$ cat src/rtl/counter_param.sv
// Parametrised up/down counter with run-time modulus, load, clear, wrap/saturate
// mode, terminal-count pulse, compare match and sticky overflow flag.
module counter_param #(
    parameter int               WIDTH     = 32,
    parameter int               SATURATE  = 0,
    parameter logic [WIDTH-1:0] RESET_VAL = '0
) (
    input  logic             clk,
    input  logic             reset,
    input  logic             en,
    input  logic             up_down,
    input  logic             clear,
    input  logic             load,
    input  logic [WIDTH-1:0] load_val,
    input  logic [WIDTH-1:0] limit,
    input  logic [WIDTH-1:0] compare,
    input  logic             ovf_clr,
    output logic [WIDTH-1:0] count,
    output logic             tc,
    output logic             match,
    output logic             overflow
);

    localparam bit SAT = (SATURATE != 0);

    logic [WIDTH-1:0] count_nxt;
    logic             bound_up;
    logic             bound_dn;
    logic             bound;
    logic             ovf_nxt;

    // ">=" rather than "==" so a loaded value above limit still hits the bound
    assign bound_up = (count >= limit);
    assign bound_dn = (count == '0);

    always_comb begin
        count_nxt = count;
        bound     = 1'b0;
        if (clear) begin
            count_nxt = '0;
        end else if (load) begin
            count_nxt = load_val;
        end else if (en) begin
            if (up_down) begin
                if (bound_up) begin
                    bound     = 1'b1;
                    count_nxt = SAT ? limit : '0;
                end else begin
                    count_nxt = count + WIDTH'(1);
                end
            end else begin
                if (bound_dn) begin
                    bound     = 1'b1;
                    count_nxt = SAT ? '0 : limit;
                end else begin
                    count_nxt = count - WIDTH'(1);
                end
            end
        end
    end

    // a bound event on the same edge as ovf_clr wins
    assign ovf_nxt = bound | (overflow & ~ovf_clr);

    always_ff @(posedge clk or posedge reset) begin
        if (reset) begin
            count    <= RESET_VAL;
            tc       <= 1'b0;
            overflow <= 1'b0;
        end else begin
            count    <= count_nxt;
            tc       <= bound;
            overflow <= ovf_nxt;
        end
    end

    assign match = (count == compare);

endmodule

$ cat config.mk
export PLATFORM = ihp-sg13g2
export DESIGN_NAME = counter_param
export DESIGN_NICKNAME = d
export VERILOG_FILES = /design/src/rtl/counter_param.sv
export SDC_FILE = /design/constraint.sdc
export NUM_CORES = 1
export LEC_CHECK = 0
export ABC_AREA = 0
export BUFFER_PORTS_ARGS = -buffer_cell sg13g2_buf_2
export CORE_ASPECT_RATIO = 0.6
export CORE_UTILIZATION = 40
export CTS_BUF_LIST = sg13g2_buf_8
export CTS_CLUSTER_SIZE = 4
export DETAILED_ROUTE_END_ITERATION = 8
export GPL_TIMING_DRIVEN = 0
export MAX_ROUTING_LAYER = Metal4
export SYNTH_ARGS = -nofsm -noshare
export SYNTH_HDL_FRONTEND = slang
export SYNTH_SLANG_ARGS = --single-unit
$ cat constraint.sdc
create_clock -name clk -period 1.7 [get_ports clk]
set_clock_uncertainty 0.05 [all_clocks]
set_input_delay 0.085 -clock clk [delete_from_list [all_inputs] [get_ports clk]]
set_output_delay 0.085 -clock clk [all_outputs]
set_load 0.01 [all_outputs]
==> metrics.csv, run 1 <==
stage;metric;value;unit
yosys;Yosys top cell by area;dfrbpq_1;
route;Metal4 wire len;3.82;mm
timing;Final min period;2030;ps
die;Die Ht;145;um
finish;final instance count without filler cells;995;
finish;filler cell count;1104;
global_route;initial antenna violation count;0;
timing;final worst-path setup slack;-325;ps
yosys;post-synth top area share;20.5;%
global_route;first-pass GRT wire length;50.3;mm
min_path;Hold Path Cell Cnt;3;
die;Starting Density;41.9;%
cts;clk sinks;34;
route;Post-route DRC;0;
yosys;post-synth cell types;32;
yosys;Syn Area/Cell;11.8;sq um
worst_setup_path;cell count of the worst reg-to-reg path;14;
yosys;post-synth net total;793;
die;Tapcells;0;
worst_setup_path;cells along the critical path;inv_2 > a22oi_1 > o21ai_1 > a221oi_1 > o21ai_1 > nand3b_1 > buf_1 > a21oi_2 > buf_8 > buf_16 > buf_2 > buf_16 > o21ai_1 > nand3_1;
cts;cts hold-fix bufs;0;
worst_setup_path;Arrival @ worst endpoint;2030;ps
timing;final hold vios;0;
place;pre-CTS setup slack;-890;ps
worst_setup_path;CP max stage cell;dfrbpq_1;
worst_setup_path;worst r2r dst;count[0];
cts;CTS tree;done;
cts;CTS Buf Count;9;
min_path;Hold WC Path Type;input port to register;
timing;Max Clk Rate;494;MHz
finish;Area Growth Syn to Fin;48.3;%
cts;clock slew at reported path FFs;30;ps
die;core area;0.0194;sq mm
place;placed cells;880;
place;IO buf count;133;
timing;Max Slew Vio Count;0;
timing;worst hold margin;45.7;ps
yosys;#FFs+latches synth;34;
worst_setup_path;RR Startpoint;count[6];
route;wire length on Metal3;17.4;mm
yosys;main area contributors after synthesis;dfrbpq_1 (20%), o21ai_1 (8.1%), xor2_1 (8.0%);
die;Ports;138;
yosys;synthesized cell area;0.00813;sq mm
route;DRT Wirelength;35.3;mm
yosys;Syn Inst Count;690;
worst_setup_path;Setup CP Type;register to register;
timing;max-fanout violation count;0;
yosys;most frequent cells after synthesis;o21ai_1 (73), nor2_1 (59), a21oi_1 (49);
global_route;pin count of the biggest net entering global routing;9;
route;WL Metal2;14.0;mm
worst_setup_path;Worst EP required;1710;ps
route;ANT nets after route;0;
min_path;hold_sp;load_val[16];
cts;CTS Buffer Depth;2;
route;vias per cell;6.86;
die;die area;0.0319;sq mm
place;Post-DP HPWL;26.7;mm
worst_setup_path;most used cell, CP;o21ai_1;
route;DR iter-0 viols;769;
route;max layer used;Metal4;
cts;clk root buf;buf_8;
yosys;sequential element share of the synthesized area;20.5;%
pwr;Pleak;538;nW
route;vias;6825;
pwr;Power Dens Cells;263;mW/mm^2
run_status;violated checks;negative setup slack;
die;FP Rows;28;
finish;antenna cells;0;
run_status;status;finished with violations;
die;Die Span X;219;um
worst_setup_path;worst-path maximum fanout;8;
timing;Max-slew headroom;85.6;%
worst_setup_path;startpoint types;register;
global_route;GRT Util Overall;19.6;%
cts;Skew-Pair Late Insertion Delay;180;ps
min_path;Worst Hold End;count[16];
timing;Worst-Margin Slew;361;ps
timing;setup violators final;34;
pwr;IR Drop Worst-Case VDD;3120;uV
finish;post-layout util;62.1;%
cts;H-tree levels;3;
finish;share of cells above drive strength 1;30.5;%
yosys;Synth warnings;1;
global_route;vias in the first global route;6633;
worst_setup_path;crit end category;register;
route;drt first pass iters;5;
timing;Final Cycle Share;119;%
worst_setup_path;worst reg-to-reg setup slack;-330;ps
yosys;predominant post-synthesis flop cell;dfrbpq_1;
place;gpl congestion;0.677;
run;MaxCap Viol Count;0;
yosys;most frequent cell after synthesis;o21ai_1;
worst_setup_path;CP max stage delay;330;ps
global_route;GR Overflow Total;0;
timing;RSZ-0062 raised after global routing;true;
route;drt wl/cell;35.4;um
finish;Post-layout nets;1093;
[cell usage in the layout (no fill, tap or decap), drive strengths merged, types with 8 or more instances in the layout]
cell | Yosys | final
inv | 39 | 46
xnor2 | 18 | 18
a21o | 8 | 8
nor3 | 34 | 34
a21oi | 49 | 49
buf | 67 | 365
xor2 | 45 | 45
nor2b | 32 | 32
a22oi | 15 | 15
nand4 | 26 | 26
dfrbpq | 34 | 34
a221oi | 24 | 24
nand2b | 20 | 20
and2 | 9 | 9
nor2 | 61 | 61
nand3 | 31 | 31
o21ai | 73 | 73
nand2 | 43 | 43
nor4 | 33 | 33
[cell type report]
type / instances / area [sq um] / area share, %
sequential: 34 / 1700 / 14.1
buffer: 54 / 711 / 5.90
clock buffer: 9 / 212 / 1.76
clock inverter: 7 / 38.1 / 0.316
multi-input combinational: 550 / 5970 / 49.6
timing repair buffer: 302 / 3200 / 26.6
inverter: 39 / 218 / 1.81
[worst max path at each step]
stage                          from        end  slack, ps
after floorplan            count[0]  count[28]        -30
after global placement    count[12]  count[14]       -550
after detailed placement  count[11]  count[23]       -890
after CTS                 count[10]  count[31]       -240
after global routing      count[14]   count[0]       -370
final                      count[6]   count[0]       -330
[critical path, delay by kind of cell (launching register included)]
family / cells / cell delay, ps
AO/OA/AOI/OAI: 6 / 790
buffers and inverters: 6 / 570
flip-flops: 1 / 330
AND/OR/NAND/NOR: 2 / 170
[cell families (layout without fill, tap and decap cells)]
| logic type | count (synthesis) | in the layout | synth area share [%] |
|---|---|---|---|
| muxes | 2 | 2 | 0.446 |
| buffers and inverters | 106 | 411 | 10.7 |
| DFF | 34 | 34 | 20.5 |
| xor gates and xnor gates | 63 | 63 | 11.2 |
| and+or+nand+nor | 316 | 316 | 35.9 |
| AOI/OAI and AO/OA | 169 | 169 | 21.2 |
[metrics by stage]
stage | setup TNS (ps) | power, mW | cell area [sq um]
after floorplan | -33.3 | 1.76 | 8190
after global placement | -14280 | 2.09 | 9400
after detailed placement | -22680 | 2.15 | 9810
after CTS | -4940 | 3.09 | 11900
after global routing | -10570 | 3.28 | 12100
final | -8810 | 3.18 | 12100
[flip-flops by register name, summed over array words and instances (netlist names)]
name,count
count,32
overflow,1
tc,1
[repair_timing]
item	4_1_cts	5_1_grt
setup endpoints to repair	35	35
resized for setup	178	32
gates cloned	0	0
pin swaps	75	53
setup buffers	85	38
[routing by layer]
layer | vias up | GRT usage [%]
Metal1 | 3074 | -
Metal2 | 3102 | 30.0
Metal3 | 649 | 25.8
Metal4 | 0 | 1.29
Metal5 | - | -
[where the power goes]
| part | total (mW) | internal [mW] | switching (mW) |
|---|---|---|---|
| registers | 1.21 | 1.17 | 0.0427 |
| logic | 1.27 | 0.586 | 0.685 |
| clock network | 0.694 | 0.401 | 0.292 |
| total | 3.18 | 2.15 | 1.02 |
Power figures use the tool's default switching activity.
==> run 2, diff against run 1 <==
--- a/config.mk
+++ b/config.mk
@@ -5,7 +5,7 @@
 export SDC_FILE = /design/constraint.sdc
 export NUM_CORES = 1
 export LEC_CHECK = 0
-export ABC_AREA = 0
+export ABC_AREA = 1
 export BUFFER_PORTS_ARGS = -buffer_cell sg13g2_buf_2
 export CORE_ASPECT_RATIO = 0.6
 export CORE_UTILIZATION = 40
==> metrics.csv, run 2 <==
stage;metric;value;unit
run_status;status;finished with violations;
run_status;violated checks;negative setup slack;
worst_setup_path;Worst EP required;1710;ps
yosys;predominant post-synthesis flop cell;dfrbpq_1;
route;WL Metal2;13.3;mm
pwr;IR Drop Worst-Case VDD;6460;uV
finish;register area;0.00168;sq mm
finish;Area Growth Syn to Fin;48.4;%
min_path;Worst Hold End;overflow;
place;IO buf count;136;
global_route;first-pass GRT wire length;48.4;mm
timing;Final min period;2910;ps
yosys;Syn Inst Count;716;
worst_setup_path;cell count of the worst reg-to-reg path;28;
finish;post-layout util;61.1;%
yosys;largest family of logic cells by synthesized area;simple AND/OR/NAND/NOR gates;
global_route;pin count of the biggest net entering global routing;9;
finish;Top reg by flops;count;
yosys;Syn Area/Cell;11.0;sq um
timing;Max-slew headroom;88.5;%
pwr;power share of the sequential group;39.4;%
min_path;Hold Path Cell Cnt;3;
worst_setup_path;delay-heaviest family, CP;simple AND/OR/NAND/NOR gates;
pwr;Pleak;546;nW
worst_setup_path;worst-path maximum fanout;4;
route;ANT nets after route;0;
cts;clk root buf;buf_8;
timing;Worst-Margin Slew;289;ps
finish;area occupied by multi-input gates;0.00497;sq mm
yosys;Synth warnings;1;
yosys;most frequent cells after synthesis;nand2_1 (129), inv_1 (111), o21ai_1 (101);
worst_setup_path;worst r2r dst;count[29];
worst_setup_path;crit end category;register;
global_route;vias in the first global route;6865;
worst_setup_path;Setup CP Type;register to register;
finish;filler cell count;1104;
cts;CTS Buf Count;9;
pwr;Net Sw Frac;31.6;%
pwr;clock power share;22.6;%
yosys;post-synthesis compound-gate area fraction;18.7;%
die;die area;0.0310;sq mm
worst_setup_path;startpoint types;register;
finish;Largest register FFs;32;
finish;antenna cells;0;
route;wire length on Metal3;14.7;mm
worst_setup_path;Arrival @ worst endpoint;2920;ps
place;gpl congestion;0.664;
finish;most frequent cells in the layout;buf_1 (220), buf_2 (149), inv_1 (112), nand2_1 (106), o21ai_1 (101);
route;Post-route DRC;0;
worst_setup_path;most used cell, CP;nand2_2;
die;Tapcells;0;
route;vias per cell;6.01;
finish;share of cells above drive strength 1;25.8;%
die;Die Ht;144;um
cts;cts hold-fix bufs;0;
timing;final hold vios;0;
pwr;P_int;2.08;mW
cts;CTS Buffer Depth;2;
global_route;initial antenna violation count;0;
route;DRT Wirelength;31.4;mm
cts;CTS tree;done;
pwr;Logic pwr share;38.0;%
yosys;post-synth net total;819;
yosys;simple-gate share of the synthesized area;33.8;%
die;Ports;138;
cts;H-tree levels;3;
route;vias;6621;
timing;worst hold margin;41.3;ps
yosys;post-synthesis xor/xnor area fraction;8.49;%
route;max layer used;Metal4;
route;DR iter-0 viols;927;
place;Post-DP HPWL;20.9;mm
cts;Skew-Pair Late Insertion Delay;180;ps
cts;clk sinks;34;
timing;final worst-path setup slack;-1210;ps
route;drt first pass iters;5;
timing;Final Cycle Share;171;%
yosys;sequential element share of the synthesized area;21.2;%
global_route;GR Overflow Total;0;
yosys;post-synth top area share;21.2;%
worst_setup_path;RR Startpoint;count[0];
yosys;Yosys top cell by area;dfrbpq_1;
route;drt wl/cell;28.5;um
die;Starting Density;41.2;%
pwr;Psw;0.961;mW
finish;Post-layout nets;1201;
timing;max-fanout violation count;0;
pwr;Power Dens Cells;261;mW/mm^2
yosys;post-synth cell types;29;
worst_setup_path;worst reg-to-reg setup slack;-1210;ps
timing;Max Clk Rate;344;MHz
global_route;GRT Util Overall;19.6;%
yosys;mux cell area share after synthesis;0;%
die;core area;0.0191;sq mm
worst_setup_path;CP max stage cell;dfrbpq_2;
yosys;most frequent cell after synthesis;nand2_1;
yosys;synthesized cell area;0.00787;sq mm
timing;setup violators final;34;
die;Die Span X;216;um
yosys;main area contributors after synthesis;dfrbpq_1 (21%), nand2_1 (12%), o21ai_1 (12%);
min_path;Hold WC Path Type;input port to register;
finish;commonest non-fill, non-tap cell in the layout;buf_1;
run;MaxCap Viol Count;0;
worst_setup_path;CP Buf/Inv Count;7;
cts;clock slew at reported path FFs;30;ps
yosys;#FFs+latches synth;34;
route;Metal4 wire len;3.44;mm
timing;Max Slew Vio Count;0;
timing;RSZ-0062 raised after global routing;true;
min_path;hold_sp;ovf_clr;
finish;top flop regs;count (32), overflow (1), tc (1);
worst_setup_path;CP max stage delay;190;ps
die;FP Rows;28;
==> run 2: changes by cell type after synthesis, sizes merged, moves of 19 or more <==
| cell | delta |
|---|---|
| inv | +83 |
| nand2 | +94 |
| o21ai | +28 |
| buf | -27 |
| a221oi | -23 |
| nor4 | -23 |
| nor2b | -19 |
| xor2 | -27 |
==> run 2: power groups by stage <==
| stage | Sequential, mW | Clock (mW) | Combinational, mW |
|---|---|---|---|
| floorplan | 1.21 | 0 | 0.495 |
| global placement | 1.21 | 0 | 0.771 |
| detailed placement | 1.21 | 0 | 0.803 |
| CTS | 1.20 | 0.688 | 1.07 |
| global route | 1.20 | 0.738 | 1.27 |
| finish | 1.20 | 0.687 | 1.16 |
==> run 2: worst min-delay path, stage by stage <==
cell and delay (ps):
buf_2 50, nand2b_1 60, o21ai_1 40
==> run 2: metal layers <==
layer	vias up	GRT usage [%]
Metal2	2991	31.6
Metal3	531	22.8
Metal5	-	-
Metal4	0	3.17
Metal1	3099	-
==> run 2: kinds of logic (layout without fill, tap and decap cells) <==
logic type             after synthesis  after routing
AO/OA/AOI/OAI                      158            158
XOR/XNOR                            46             46
buffers and inverters              163            549
flip-flops                          34             34
AND/OR/NAND/NOR                    315            315
==> run 2: layout make-up <==
class,count,area share (%)
repair buffers,373,28.9
multi-input cells,519,42.6
plain buffers,39,5.92
clock buffers,9,1.82
clock inverters,6,0.280
flip-flops and latches,34,14.4
inverters,122,6.12
==> run 2: worst max path at each step <==
stage / startpoint / endpoint / slack [ps] / depth (start not counted)
after floorplan: count[1] / count[28] / -860 / 17
after global placement: count[0] / count[10] / -1540 / 22
final: count[0] / count[29] / -1210 / 28
after CTS: count[1] / count[6] / -920 / 39
after global routing: count[0] / count[29] / -1320 / 28
after detailed placement: count[0] / count[6] / -1870 / 24
==> run 2: through the flow <==
step	instances	setup slack (ps)	cell area (sq um)	TNS (ps)	power (mW)
floorplan	716	-858	7920	-28140	1.71
global placement	852	-1540	9160	-50070	1.98
detailed placement	879	-1870	9350	-57620	2.01
CTS	1130	-917	11600	-29960	2.96
global route	1102	-1320	11700	-42420	3.22
finish	1102	-1210	11700	-38430	3.04
==> run 2: what timing repair did <==
item,4_1_cts,5_1_grt
cloned,0,0
resized for setup,45,50
pin swaps,42,54
endpoints found under the setup margin,35,35
setup buffers,244,29
